### config.mk
export PLATFORM = asap7
export DESIGN_NAME = bridge_fanout_decoder
export DESIGN_NICKNAME = d
export VERILOG_FILES = /design/src/rtl/bridge_fanout_decoder_pkg.sv /design/src/rtl/bridge_addr_match.sv /design/src/rtl/bridge_fanout_decoder.sv
export SDC_FILE = /design/constraint.sdc
export NUM_CORES = 1
export LEC_CHECK = 0
export BUFFER_PORTS_ARGS = -buffer_cell BUFx2_ASAP7_75t_R
export CAP_MARGIN = 5
export CORE_MARGIN = 1.2
export CORE_UTILIZATION = 38
export CORNER = TC
export CTS_CLUSTER_DIAMETER = 25
export DETAILED_ROUTE_END_ITERATION = 10
export PLACE_DENSITY = 0.82
export SLEW_MARGIN = 20
export SYNTH_ARGS = -nofsm -noshare
export SYNTH_HDL_FRONTEND = slang
export SYNTH_SLANG_ARGS = --single-unit
export TNS_END_PERCENT = 5
### constraint.sdc
# times in ps, capacitances in fF
create_clock -name clk -period 240 [get_ports clk]
set_clock_uncertainty 10 [all_clocks]
set_input_delay 24 -clock clk [delete_from_list [all_inputs] [get_ports clk]]
set_output_delay 24 -clock clk [all_outputs]
set_load 1 [all_outputs]
### src/rtl/bridge_fanout_decoder_pkg.sv
// Shared types and constants for the bridge fan-out decoder and its address matcher.
package bridge_fanout_decoder_pkg;

    // Bridge bus widths as seen by the core bridge endpoint.
    localparam int BRIDGE_ADDR_W = 32;
    localparam int BRIDGE_DATA_W = 32;

    typedef logic [BRIDGE_ADDR_W-1:0] bridge_addr_t;
    typedef logic [BRIDGE_DATA_W-1:0] bridge_data_t;

    // Upper bound on leaves; leaf indices fit in four bits.
    localparam int BRIDGE_MAX_LEAVES = 16;
    typedef logic [3:0] leaf_idx_t;

    // Read latency counter width (latencies 1..255).
    localparam int RD_CNT_W = 8;
    typedef logic [RD_CNT_W-1:0] rd_cnt_t;

    // Read collection state.
    typedef enum logic {
        RD_IDLE = 1'b0,
        RD_WAIT = 1'b1
    } rd_state_e;

endpackage

### src/rtl/bridge_addr_match.sv
// Combinational base/mask window compare across all leaves, followed by a
// priority encoder so that the lowest-index matching leaf wins.
module bridge_addr_match
    import bridge_fanout_decoder_pkg::*;
#(
    parameter int                           NUM_LEAVES = 4,
    parameter int                           ADDR_W     = 32,
    parameter logic [NUM_LEAVES*ADDR_W-1:0] LEAF_BASE  = {NUM_LEAVES{32'h0}},
    parameter logic [NUM_LEAVES*ADDR_W-1:0] LEAF_MASK  = {NUM_LEAVES{32'hFFFF_0000}}
) (
    input  logic [ADDR_W-1:0] addr,
    output logic              hit,
    output leaf_idx_t         idx
);

    logic [NUM_LEAVES-1:0] hit_vec;

    // One window comparator per leaf.
    generate
        for (genvar gi = 0; gi < NUM_LEAVES; gi++) begin : g_cmp
            assign hit_vec[gi] =
                ((addr & LEAF_MASK[gi*ADDR_W +: ADDR_W]) == LEAF_BASE[gi*ADDR_W +: ADDR_W]);
        end
    endgenerate

    // Priority encode: scan from the top so the lowest matching index is left standing.
    always_comb begin
        hit = |hit_vec;
        idx = '0;
        for (int i = NUM_LEAVES - 1; i >= 0; i--) begin
            if (hit_vec[i]) begin
                idx = leaf_idx_t'(i);
            end
        end
    end

endmodule

### src/rtl/bridge_fanout_decoder.sv
// Fans one bridge master out to NUM_LEAVES leaf bridges. The request is
// optionally registered, decoded against per-leaf windows, and only the
// winning leaf sees a strobe. Reads are collected after the leaf's fixed
// latency and held on up_rd_data; unmapped reads return DEFAULT_RD_DATA.
module bridge_fanout_decoder
    import bridge_fanout_decoder_pkg::*;
#(
    parameter int                           NUM_LEAVES      = 4,
    parameter int                           ADDR_W          = 32,
    parameter int                           DATA_W          = 32,
    parameter logic [NUM_LEAVES*ADDR_W-1:0] LEAF_BASE       = {NUM_LEAVES{32'h0}},
    parameter logic [NUM_LEAVES*ADDR_W-1:0] LEAF_MASK       = {NUM_LEAVES{32'hFFFF_0000}},
    parameter logic [NUM_LEAVES*8-1:0]      LEAF_RD_LAT     = {NUM_LEAVES{8'd1}},
    parameter int                           REG_REQ         = 1,
    parameter logic [DATA_W-1:0]            DEFAULT_RD_DATA = 32'hDEAD_BEEF
) (
    input  logic                         clk,
    input  logic                         reset_n,
    input  logic [ADDR_W-1:0]            up_addr,
    input  logic [DATA_W-1:0]            up_wr_data,
    input  logic                         up_wr,
    input  logic                         up_rd,
    output logic [DATA_W-1:0]            up_rd_data,
    output logic [NUM_LEAVES*ADDR_W-1:0] leaf_addr,
    output logic [NUM_LEAVES*DATA_W-1:0] leaf_wr_data,
    output logic [NUM_LEAVES-1:0]        leaf_wr,
    output logic [NUM_LEAVES-1:0]        leaf_rd,
    input  logic [NUM_LEAVES*DATA_W-1:0] leaf_rd_data,
    output logic                         rd_busy,
    output logic                         err_collision,
    output logic                         err_unmapped
);

    // ------------------------------------------------------------------
    // Elaboration-time parameter sanity
    // ------------------------------------------------------------------
    generate
        if (NUM_LEAVES < 1 || NUM_LEAVES > BRIDGE_MAX_LEAVES) begin : g_bad_num
            $error("bridge_fanout_decoder: NUM_LEAVES must be 1..%0d", BRIDGE_MAX_LEAVES);
        end
        for (genvar gi = 0; gi < NUM_LEAVES; gi++) begin : g_lat_chk
            if (LEAF_RD_LAT[gi*8 +: 8] == 8'd0) begin : g_bad_lat
                $error("bridge_fanout_decoder: LEAF_RD_LAT of leaf %0d is zero", gi);
            end
        end
    endgenerate

    // ------------------------------------------------------------------
    // Request stage: registered or straight through
    // ------------------------------------------------------------------
    logic [ADDR_W-1:0] req_addr;
    logic [DATA_W-1:0] req_wr_data;
    logic              req_wr;
    logic              req_rd;

    generate
        if (REG_REQ != 0) begin : g_req_reg
            logic [ADDR_W-1:0] req_addr_q, req_addr_d;
            logic [DATA_W-1:0] req_wr_data_q, req_wr_data_d;
            logic              req_wr_q, req_wr_d;
            logic              req_rd_q, req_rd_d;

            // Capture the host request for presentation one clock later.
            always_comb begin
                req_addr_d    = up_addr;
                req_wr_data_d = up_wr_data;
                req_wr_d      = up_wr;
                req_rd_d      = up_rd;
            end

            // Request register; reset drops any request in the stage.
            always_ff @(posedge clk) begin
                if (!reset_n) begin
                    req_addr_q    <= '0;
                    req_wr_data_q <= '0;
                    req_wr_q      <= 1'b0;
                    req_rd_q      <= 1'b0;
                end else begin
                    req_addr_q    <= req_addr_d;
                    req_wr_data_q <= req_wr_data_d;
                    req_wr_q      <= req_wr_d;
                    req_rd_q      <= req_rd_d;
                end
            end

            assign req_addr    = req_addr_q;
            assign req_wr_data = req_wr_data_q;
            assign req_wr      = req_wr_q;
            assign req_rd      = req_rd_q;
        end else begin : g_req_comb
            // Strobes are masked while reset is held so leaves see nothing.
            assign req_addr    = up_addr;
            assign req_wr_data = up_wr_data;
            assign req_wr      = up_wr & reset_n;
            assign req_rd      = up_rd & reset_n;
        end
    endgenerate

    // ------------------------------------------------------------------
    // Decode
    // ------------------------------------------------------------------
    logic      hit;
    leaf_idx_t hit_idx;

    bridge_addr_match #(
        .NUM_LEAVES (NUM_LEAVES),
        .ADDR_W     (ADDR_W),
        .LEAF_BASE  (LEAF_BASE),
        .LEAF_MASK  (LEAF_MASK)
    ) u_match (
        .addr (req_addr),
        .hit  (hit),
        .idx  (hit_idx)
    );

    // A collision keeps the write and drops the read.
    logic eff_rd;
    logic collision;
    logic access;

    assign eff_rd    = req_rd & ~req_wr;
    assign collision = req_wr & req_rd;
    assign access    = req_wr | req_rd;

    // ------------------------------------------------------------------
    // Broadcast and strobe demux
    // ------------------------------------------------------------------
    generate
        for (genvar gi = 0; gi < NUM_LEAVES; gi++) begin : g_leaf
            assign leaf_addr[gi*ADDR_W +: ADDR_W]    = req_addr;
            assign leaf_wr_data[gi*DATA_W +: DATA_W] = req_wr_data;
            assign leaf_wr[gi] = req_wr & hit & (hit_idx == leaf_idx_t'(gi));
            assign leaf_rd[gi] = eff_rd & hit & (hit_idx == leaf_idx_t'(gi));
        end
    endgenerate

    // Per-leaf latency and read data padded out to the full index range,
    // so a 4-bit index never selects past the end.
    rd_cnt_t           lat_tbl   [BRIDGE_MAX_LEAVES];
    logic [DATA_W-1:0] rdata_tbl [BRIDGE_MAX_LEAVES];

    generate
        for (genvar gi = 0; gi < BRIDGE_MAX_LEAVES; gi++) begin : g_tbl
            if (gi < NUM_LEAVES) begin : g_real
                assign lat_tbl[gi]   = LEAF_RD_LAT[gi*8 +: 8];
                assign rdata_tbl[gi] = leaf_rd_data[gi*DATA_W +: DATA_W];
            end else begin : g_pad
                assign lat_tbl[gi]   = rd_cnt_t'(1);
                assign rdata_tbl[gi] = '0;
            end
        end
    endgenerate

    // ------------------------------------------------------------------
    // Read FSM, data capture, sticky errors
    // ------------------------------------------------------------------
    rd_state_e         state_q, state_d;
    leaf_idx_t         sel_q, sel_d;
    rd_cnt_t           cnt_q, cnt_d;
    logic [DATA_W-1:0] up_rd_data_q, up_rd_data_d;
    logic              err_coll_q, err_coll_d;
    logic              err_unmap_q, err_unmap_d;

    // Next-state: count down the in-flight read, let a new read replace it,
    // and accumulate error flags.
    always_comb begin
        state_d      = state_q;
        sel_d        = sel_q;
        cnt_d        = cnt_q;
        up_rd_data_d = up_rd_data_q;
        err_coll_d   = err_coll_q;
        err_unmap_d  = err_unmap_q;

        if (state_q == RD_WAIT) begin
            if (cnt_q == rd_cnt_t'(1)) begin
                up_rd_data_d = rdata_tbl[sel_q];
                state_d      = RD_IDLE;
            end else begin
                cnt_d = cnt_q - rd_cnt_t'(1);
            end
        end

        // Latest read wins: an old read finishing in the same clock is discarded.
        if (eff_rd) begin
            up_rd_data_d = up_rd_data_q;
            if (hit) begin
                state_d = RD_WAIT;
                sel_d   = hit_idx;
                cnt_d   = lat_tbl[hit_idx];
            end else begin
                state_d      = RD_IDLE;
                up_rd_data_d = DEFAULT_RD_DATA;
            end
        end

        if (collision) begin
            err_coll_d = 1'b1;
        end
        if (access && !hit) begin
            err_unmap_d = 1'b1;
        end
    end

    // State registers; reset abandons any read in flight.
    always_ff @(posedge clk) begin
        if (!reset_n) begin
            state_q      <= RD_IDLE;
            sel_q        <= '0;
            cnt_q        <= '0;
            up_rd_data_q <= '0;
            err_coll_q   <= 1'b0;
            err_unmap_q  <= 1'b0;
        end else begin
            state_q      <= state_d;
            sel_q        <= sel_d;
            cnt_q        <= cnt_d;
            up_rd_data_q <= up_rd_data_d;
            err_coll_q   <= err_coll_d;
            err_unmap_q  <= err_unmap_d;
        end
    end

    // Busy covers the issue clock as well as the wait.
    assign rd_busy       = (state_q == RD_WAIT) | eff_rd;
    assign up_rd_data    = up_rd_data_q;
    assign err_collision = err_coll_q;
    assign err_unmapped  = err_unmap_q;

endmodule

==> results.toml, run 1 <==
[outcome]
outcome = "finished, violations left"
violations = "setup timing"

[place]
gp_congestion = 0.564
dp.cells = 1033
port_buffers = 392
dpl-instance-area_um2 = 100
dp_hpwl_mm = 1.77

[logic_synthesis]
synth_ff_type = "DFFHQNx1"
yosys.area.top_type_share_pct = 39.3
postSynthAreaPerCell_um2 = 0.113
synth_seq_cells = 109
ys_types = 28
yosysWarnings = 1
synthesis.area_um2 = 80.8
synth_cells = 718
synthArstFlopShare_pct = 0
synth.area.top_cells = "DFFHQNx1 39%, BUFx2 20%, AND2x2 9.6%, INVx1 5.6%, AOI21x1 4.2%"
yosys.area.top_type = "DFFHQNx1"
yosysSeqAreaShare_pct = 39.3

[die]
row_count = 53
die_w_um = 17.0
num_io_pins = 495
core_area_um2 = 208
start_util_pct = 38.9
chipHeight_um = 17.0
die_area_um2 = 288

[setup_path]
arrival_ps = 244
reg2reg_slack_ps = -14
end_kind = "primary output"
path_class = "reg -> out"
cp_max_fo = 2
crit_required_ps = 206
worst_setup_path_start_kind = "flip-flop"

[timing]
fin_crit_ps = 278
setup_ws_ps = -38.0
grt_setup_unrepaired = "true"
hold_viol_final = 0
max-slew-margin-rel_pct = 69.5
slew_viol_final = 0
tightest_slew_ps = 97.6
clock.fmax_ghz = 3.60
setup_viol = 35
fin_setup_tns_ps = -368
period_share_pct = 116

[power]
clkPwrFrac_pct = 29.4
p_leak_nw = 120
p_comb_share_pct = 25.6
p_seq_share_pct = 45.0
power_density_nw_per_um2 = 10300
p_int_mw = 0.911
swShare_pct = 27.4
ir_drop_uv = 3810
power_switching_mw = 0.344

[finish]
nets = 1379
drive_gt1_share_pct = 70.5
final_area_um2 = 121
antenna_cells = 0
synthToLayoutAreaGrowth_pct = 50.3
multi_input_area_um2 = 27.0
fillCellCount = 879
instances_no_fill = 1294
seqCellArea_um2 = 31.8

[routing]
wl_per_cell_um = 2.00
vias = 7663
detail_route.vias_per_cell = 5.92
drtPass1Iterations = 4
ant_nets = 0
drc_errors = 0
wirelength_mm = 2.59
drtIter0Drc = 124

[clock_tree]
clock_path_buffers = 2
htree_levels = 3
numCtsBuffers = 9
cts_tree = "built"
worstSkewPairLatency_ps = 69
clk_pin_slew_ps = 36
cts.sinks = 109
cts.root.buffer_cell = "BUFx4"

[hold_path]
worstHoldPathType = "in -> reg"

[run]
max-cap-violations = 0

[global_routing]
grt_pass1_wl_mm = 3.81
grt_max_degree = 89
grt_pass1_vias = 7416
overflow = 0
track_usage_pct = 10.3
==> state kept, by name, indices dropped and copies added (netlist names) <==
name                     flops
up_rd_data                  32
g_req_reg.req_rd_q           1
cnt_q                        8
err_collision                1
state_q                      1
g_req_reg.req_addr_q        32
g_req_reg.req_wr_q           1
err_unmapped                 1
g_req_reg.req_wr_data_q     32
==> synth_stat cells (2+ instances only) <==
library cell / instances
BUFx12f: 2
OA21x2: 2
AND2x2: 89
BUFx3: 5
BUFx2: 224
BUFx6f: 2
DFFHQNx1: 109
AND3x1: 32
AOI21x1: 29
AO21x1: 27
OR3x1: 24
INVx1: 103
XNOR2x2: 4
NAND2x1: 4
NOR2x1: 2
AND4x1: 16
OA211x2: 27
AO221x2: 6
AO221x1: 2
==> final timing paths <==
kind	from	to	depth (start not counted)
max	g_req_reg.req_addr_q[31]	leaf_rd[0]	4
min	leaf_rd_data[13]	up_rd_data[13]	4
max reg2reg	g_req_reg.req_addr_q[26]	up_rd_data[5]	6
min reg2reg	err_unmapped	err_unmapped	1
==> cell type report <==
cell class / instances / share of cell area, %
timing repair buffer: 683 / 42.6
sequential: 109 / 26.2
multi-input combinational: 270 / 22.2
inverter: 104 / 3.82
tap: 106 / 2.55
clock buffer: 12 / 1.54
clock inverter: 4 / 0.876
tie: 6 / 0.216
==> cell families after synthesis <==
logic type             Yosys count  share of synthesized area (%)
buffers and inverters          338                           27.5
XOR/XNOR                         4                          0.794
other                            1                         0.0541
AO/OA/AOI/OAI                   93                           12.8
AND/OR/NAND/NOR                173                           19.5
flip-flops                     109                           39.3
==> critical path, cell delays in order, from the launching register on <==
cell      delay [ps]
DFFHQNx1          62
AND4x1            37
AND4x1            36
AND2x2            23
BUFx3             17
==> power by group through the flow <==
stage                     registers [mW]  logic, mW  clock network, mW
after floorplan                    0.585      0.169                  0
after global placement             0.587      0.245                  0
final                              0.565      0.321              0.369
after CTS                          0.565      0.308              0.373
after global routing               0.566      0.337              0.388
after detailed placement           0.587      0.247                  0
==> per-stage QoR <==
step	hold slack, ps	power, mW	setup WS, ps	util (%)
detailed placement	36.7	0.834	-10.7	48.1
finish	5.02	1.25	-38.0	58.4
global placement	36.5	0.831	-9.76	48.1
floorplan	20.0	0.755	-3.31	-
global route	1.09	1.29	-47.7	58.4
CTS	-21.0	1.25	-39.0	57.3
==> layout by cell type, fill, tap and decap left out, types with 2 or more instances in the layout <==
cell type and n:
BUFx2 632, DFFHQNx1 109, INVx1 98, AND2x2 88
BUFx3 36, AND3x1 32, AOI21x1 29, AO21x1 27
OA211x2 27, OR3x1 24, AND4x1 16, BUFx6f 13
BUFx4 9, INVx2 6, AO221x2 6, TIELOx1 6
XNOR2x2 4, NAND2x1 4, AND2x4 2, AND5x2 2
NOR2x1 2, AO221x1 2, OA21x2 2, BUFx24 2
BUFx12f 2
==> timing repair <==
action	CTS	global route
hold endpoints to repair	99	27
hold buffers	212	30
setup endpoints to repair	37	55
setup buffers	4	0
resized for setup	8	4
pin swaps	22	7
==> layer usage <==
| metal | track usage, % | share of wire (%) | up-vias | wire length (µm) |
|---|---|---|---|---|
| M1 | - | - | 2975 | - |
| M2 | 19.9 | 33 | 3869 | 847 |
| M3 | 20.2 | 45 | 677 | 1160 |
| M4 | 6.97 | 18 | 140 | 462 |
| M5 | 3.21 | 4.6 | 2 | 118 |
| M6 | 0 | 0 | 0 | 0 |
| M7 | 0 | 0 | - | 0 |
Note: power is estimated with default switching activity, not from simulation.
==> run 2: changes to the inputs <==
--- a/config.mk
+++ b/config.mk
@@ -8,11 +8,13 @@
 export BUFFER_PORTS_ARGS = -buffer_cell BUFx2_ASAP7_75t_R
 export CAP_MARGIN = 5
 export CORE_MARGIN = 1.2
-export CORE_UTILIZATION = 38
+export CORE_UTILIZATION = 39
 export CORNER = TC
+export CTS_BUF_LIST = BUFx8_ASAP7_75t_R
 export CTS_CLUSTER_DIAMETER = 25
 export DETAILED_ROUTE_END_ITERATION = 10
-export PLACE_DENSITY = 0.82
+export PLACE_DENSITY = 0.83
+export SKIP_LAST_GASP = 1
 export SLEW_MARGIN = 20
 export SYNTH_ARGS = -nofsm -noshare
 export SYNTH_HDL_FRONTEND = slang
==> run 2 against run 1 <==
- the flow still finishes with violations (setup timing)
- die area is 2.2% lower
- critical path depth stayed put
- worst setup slack better by 17 ps
- wire length is 4.2% lower
- core utilization is 1.7 points lower
- first-iteration DRC count is 13% lower
- sequential share of layout area is 1.7 points higher
- critical endpoint is now leaf_wr[0]
==> results.toml, run 2 (synthesis results as in run 1) <==
[finish]
layout_common_cells = "534 x BUFx2, 109 x DFFHQNx1, 102 x INVx1"
nets = 1286
final_area_um2 = 114
synthToLayoutAreaGrowth_pct = 41.0
antenna_cells = 0
drive_gt1_share_pct = 67.6
final_common_cell = "BUFx2"
fillCellCount = 895

[setup_path]
worst_setup_path_start_kind = "flip-flop"
startpoint = "g_req_reg.req_addr_q[24]"
arrival_ps = 227
end_kind = "primary output"
cp_max_fo = 2
reg2reg_depth = 6
path_class = "reg -> out"
timing.rr.start = "g_req_reg.req_addr_q[24]"
crit_required_ps = 206

[timing]
slew_viol_final = 0
period_share_pct = 109
hold_viol_final = 0
max-slew-margin-rel_pct = 70.3
setup_ws_ps = -21.1
clock.fmax_ghz = 3.83
fin_crit_ps = 261
fin_setup_tns_ps = -284
tightest_slew_ps = 95.0
grt_setup_unrepaired = "true"
setup_viol = 35

[global_routing]
grt_pass1_wl_mm = 3.71
overflow = 0
track_usage_pct = 10.2
grt_max_degree = 70
grt_pass1_vias = 7015

[clock_tree]
numCtsBuffers = 9
cts.root.buffer_cell = "BUFx8"
worstSkewPairLatency_ps = 57
htree_levels = 3
cts.sinks = 109
cts_tree = "built"
clk_pin_slew_ps = 23
clock_path_buffers = 2

[place]
gp_congestion = 0.605
dpl-instance-area_um2 = 100
dp_hpwl_mm = 1.85
port_buffers = 392

[outcome]
outcome = "finished, violations left"
violations = "setup timing"

[hold_path]
worstHoldPathType = "in -> reg"
hold_start = "leaf_rd_data[26]"
hold_depth = 3

[routing]
drtPass1Iterations = 4
drtIter0Drc = 108
vias = 7259
detail_route.vias_per_cell = 6.05
drc_errors = 0
ant_nets = 0
wl_per_cell_um = 2.07
wirelength_mm = 2.48

[die]
num_io_pins = 495
die_w_um = 16.8
core_area_um2 = 201
die_area_um2 = 282
start_util_pct = 40.2
row_count = 52
chipHeight_um = 16.8

[power]
swShare_pct = 28.5
ir_drop_uv = 3540
p_int_mw = 0.873
clkPwrFrac_pct = 29.6
p_leak_nw = 112
power_density_nw_per_um2 = 10700
p_comb_share_pct = 24.0
power_switching_mw = 0.348
p_seq_share_pct = 46.4

[run]
max-cap-violations = 0
run 2: cell count changes in the layout (fill, tap and decap cells not counted), moves of 2 or more:
cell     delta
INVx8       +2
BUFx24      -2
BUFx12f     -2
BUFx2      -98
BUFx8       +9
BUFx3       +4
INVx1       +4
BUFx4       -9
INVx2       -3
run 2: area by class of cell:
type                            instances  area (µm²)  share of cell area [%]
Timing Repair Buffer                  590        44.8                    39.3
Sequential cell                       109        31.8                    27.9
Multi-Input combinational cell        270        26.8                    23.5
Inverter                              104        4.58                    4.02
Tap cell                              104        3.03                    2.66
Clock buffer                            9        1.57                    1.38
Clock inverter                          7        1.17                    1.02
Tie cell                                6       0.262                   0.230
run 2: power by group through the flow:
stage / Clock (mW) / Sequential, mW / Combinational, mW
floorplan: 0 / 0.585 / 0.169
finish: 0.361 / 0.567 / 0.294
CTS: 0.364 / 0.567 / 0.291
global placement: 0 / 0.587 / 0.245
detailed placement: 0 / 0.587 / 0.248
global route: 0.379 / 0.568 / 0.308
run 2: worst max-delay path, cell delays in order (launching register included):
cell	delay (ps)
DFFHQNx1	59
AND4x1	38
AND4x1	34
AND2x2	21
BUFx3	17
run 2: final timing paths:
path	to	slack (ps)
setup / recovery	leaf_wr[0]	-21
hold / removal	up_rd_data[26]	3
setup reg to reg	up_rd_data[13]	-11
hold reg to reg	err_unmapped	44
run 2: through the flow:
step / utilization (%) / hold slack (ps) / power [mW] / worst slack (ps) / cells
final: 56.7 / 2.76 / 1.22 / -21.1 / 1199
after global placement: 49.8 / 36.5 / 0.832 / -3.82 / 1033
after floorplan: - / 20.0 / 0.755 / -3.31 / 723
after CTS: 56.6 / 0.647 / 1.22 / -23.0 / 1195
after detailed placement: 49.8 / 36.7 / 0.835 / -5.35 / 1033
after global routing: 56.7 / 0.266 / 1.25 / -29.7 / 1199
run 2: per-layer routing:
layer | wire (µm) | track usage, % | vias to the layer above | part of all wire (%)
M4 | 431 | 6.46 | 139 | 17
M1 | - | - | 2789 | -
M7 | 0 | 0 | - | 0
M6 | 0 | 0 | 0 | 0
M5 | 123 | 3.68 | 0 | 5.0
M2 | 855 | 20.9 | 3628 | 34
M3 | 1070 | 19.2 | 703 | 43
run 2: what timing repair did:
| action | CTS | global route |
|---|---|---|
| hold endpoints to repair | 75 | 3 |
| gates resized for setup | 6 | 0 |
| setup buffers | 5 | 1 |
| endpoints found under the setup margin | 34 | 37 |
| pin swaps | 6 | 2 |
| hold buffers | 141 | 3 |
==> run 3: changes to the inputs <==
--- a/config.mk
+++ b/config.mk
@@ -19,4 +19,4 @@
 export SYNTH_ARGS = -nofsm -noshare
 export SYNTH_HDL_FRONTEND = slang
 export SYNTH_SLANG_ARGS = --single-unit
-export TNS_END_PERCENT = 5
+export TNS_END_PERCENT = 20
==> run 3 against run 2 <==
- the run still ends with setup timing unresolved
- global-route usage increased by 0.15 points
- count of clock-buffer cells in the layout unchanged
- worst setup slack improved by 0.56 ps
- sequential cell count unchanged
- die area unchanged
- register-to-register slack got worse by 8 ps
- via count increased by 0.83%
- fmax increased by 0.21%
- core utilization increased by 0.77 points
- design area increased by 1.4%
- final cell count increased by 1.0%
==> results.toml, run 3 (synthesis results as in run 1) <==
[power]
p_leak_nw = 115
clkPwrFrac_pct = 29.4
p_total_mw = 1.23
swShare_pct = 28.4
p_seq_share_pct = 46.2
p_comb_share_pct = 24.3
ir_drop_uv = 3750
power_switching_mw = 0.349
power_density_nw_per_um2 = 10600
p_int_mw = 0.877

[timing]
setup_ws_ps = -20.6
hold_viol_final = 0
grt_setup_unrepaired = "true"
max-slew-margin-rel_pct = 70.8
setup_viol = 42
tightest_slew_ps = 93.6
period_share_pct = 109
clock.fmax_ghz = 3.84
slew_viol_final = 0
fin_crit_ps = 261
fin_setup_tns_ps = -499

[die]
die_w_um = 16.8
row_count = 52
num_io_pins = 495
start_util_pct = 40.2
chipHeight_um = 16.8
core_area_um2 = 201
die_area_um2 = 282

[routing]
drtPass1Iterations = 4
wl_m3_mm = 1.09
wl_m4_um = 435
m2_length_um = 877
wl_per_cell_um = 2.09
drc_errors = 0
vias = 7319
ant_nets = 0
drtIter0Drc = 70
detail_route.vias_per_cell = 6.04
wirelength_mm = 2.53

[setup_path]
startpoint = "g_req_reg.req_addr_q[24]"
timing.rr.start = "g_req_reg.req_addr_q[24]"
r2r-end = "up_rd_data[29]"
critPathMaxStageDelay_ps = 59
worst_setup_path_start_kind = "flip-flop"
cp_max_fo = 2
cpLargestDelayFamily = "simple AND/OR/NAND/NOR gates"
crit_end = "leaf_wr[0]"
crit_top_cell = "AND4x1"
crit_chain = "AND4x1 > AND4x1 > AND2x2 > BUFx3"
worst-path-stages = 4
path_class = "reg -> out"
crit_required_ps = 206
end_kind = "primary output"
slowest_stage = "DFFHQNx1"
critPathBufInv = 1
reg2reg_slack_ps = -19
arrival_ps = 227
reg2reg_depth = 5

[clock_tree]
clk_pin_slew_ps = 23
cts.root.buffer_cell = "BUFx8"
htree_levels = 3
clock_path_buffers = 2
cts_tree = "built"
numCtsBuffers = 9
cts.sinks = 109
worstSkewPairLatency_ps = 57

[global_routing]
overflow = 0
grt_pass1_vias = 7080
grt_pass1_wl_mm = 3.76
track_usage_pct = 10.4
grt_max_degree = 70

[hold_path]
worstHoldPathType = "in -> reg"

[place]
gp_congestion = 0.605
post-place-ws_ps = -5.35
dp_hpwl_mm = 1.85
port_buffers = 392
dpl-instance-area_um2 = 100

[finish]
antenna_cells = 0
layout_common_cells = "535 x BUFx2, 109 x DFFHQNx1, 101 x INVx1"
final_area_um2 = 116
drive_gt1_share_pct = 68.1
fillCellCount = 894
synthToLayoutAreaGrowth_pct = 43.0
final_common_cell = "BUFx2"
nets = 1298

[run]
max-cap-violations = 0

[outcome]
violations = "setup timing"
outcome = "finished, violations left"
[run 3: power by group through the flow]
stage | Combinational, mW | Sequential [mW] | Clock (mW)
3_5_place_dp | 0.248 | 0.587 | 0
3_3_place_gp | 0.245 | 0.587 | 0
2_1_floorplan | 0.169 | 0.585 | 0
4_1_cts | 0.295 | 0.567 | 0.364
5_1_grt | 0.313 | 0.568 | 0.379
6_report | 0.298 | 0.567 | 0.361
[run 3: metrics by stage]
stage | hold slack, ps | util [%] | std cells
6_report | 2.93 | 57.5 | 1211
5_1_grt | 0.276 | 57.5 | 1211
4_1_cts | 0.647 | 57.2 | 1205
3_5_place_dp | 36.7 | 49.8 | 1033
3_3_place_gp | 36.5 | 49.8 | 1033
2_1_floorplan | 20.0 | - | 723
[run 3: worst min path at each step]
stage                     start                    endpoint  cells past startpoint
4_1_cts         leaf_rd_data[2]               up_rd_data[2]                      3
5_1_grt         leaf_rd_data[1]               up_rd_data[1]                      3
3_5_place_dp      up_wr_data[3]  g_req_reg.req_wr_data_q[3]                      2
2_1_floorplan        up_addr[0]     g_req_reg.req_addr_q[0]                      1
6_report       leaf_rd_data[26]              up_rd_data[26]                      3
3_3_place_gp      up_wr_data[0]  g_req_reg.req_wr_data_q[0]                      2
[run 3: tightest hold or removal path, cell delays in order]
cell	delay [ps]
BUFx2	15
AO21x1	16
OA211x2	30
[run 3: routing by layer]
layer | share of wire, % | up-vias | track usage [%]
M3 | 43 | 701 | 19.4
M6 | 0 | 0 | 0
M7 | 0 | - | 0
M2 | 35 | 3664 | 21.3
M5 | 5.1 | 0 | 3.87
M4 | 17 | 141 | 6.44
M1 | - | 2813 | -
[run 3: layout make-up]
type | instances | area, µm² | area share, %
timing repair buffer | 602 | 46.3 | 40.1
clock inverter | 7 | 1.17 | 1.01
sequential | 109 | 31.8 | 27.5
clock buffer | 9 | 1.57 | 1.36
tie | 6 | 0.262 | 0.227
inverter | 104 | 4.59 | 3.98
multi-input combinational | 270 | 26.8 | 23.2
tap | 104 | 3.03 | 2.62
[run 3: repair_timing]
item,CTS,global route
setup buffers,12,2
hold endpoints to repair,75,3
gates resized for setup,12,6
gates cloned,3,1
pin swaps,7,3
hold buffers,141,3
setup endpoints to repair,34,43
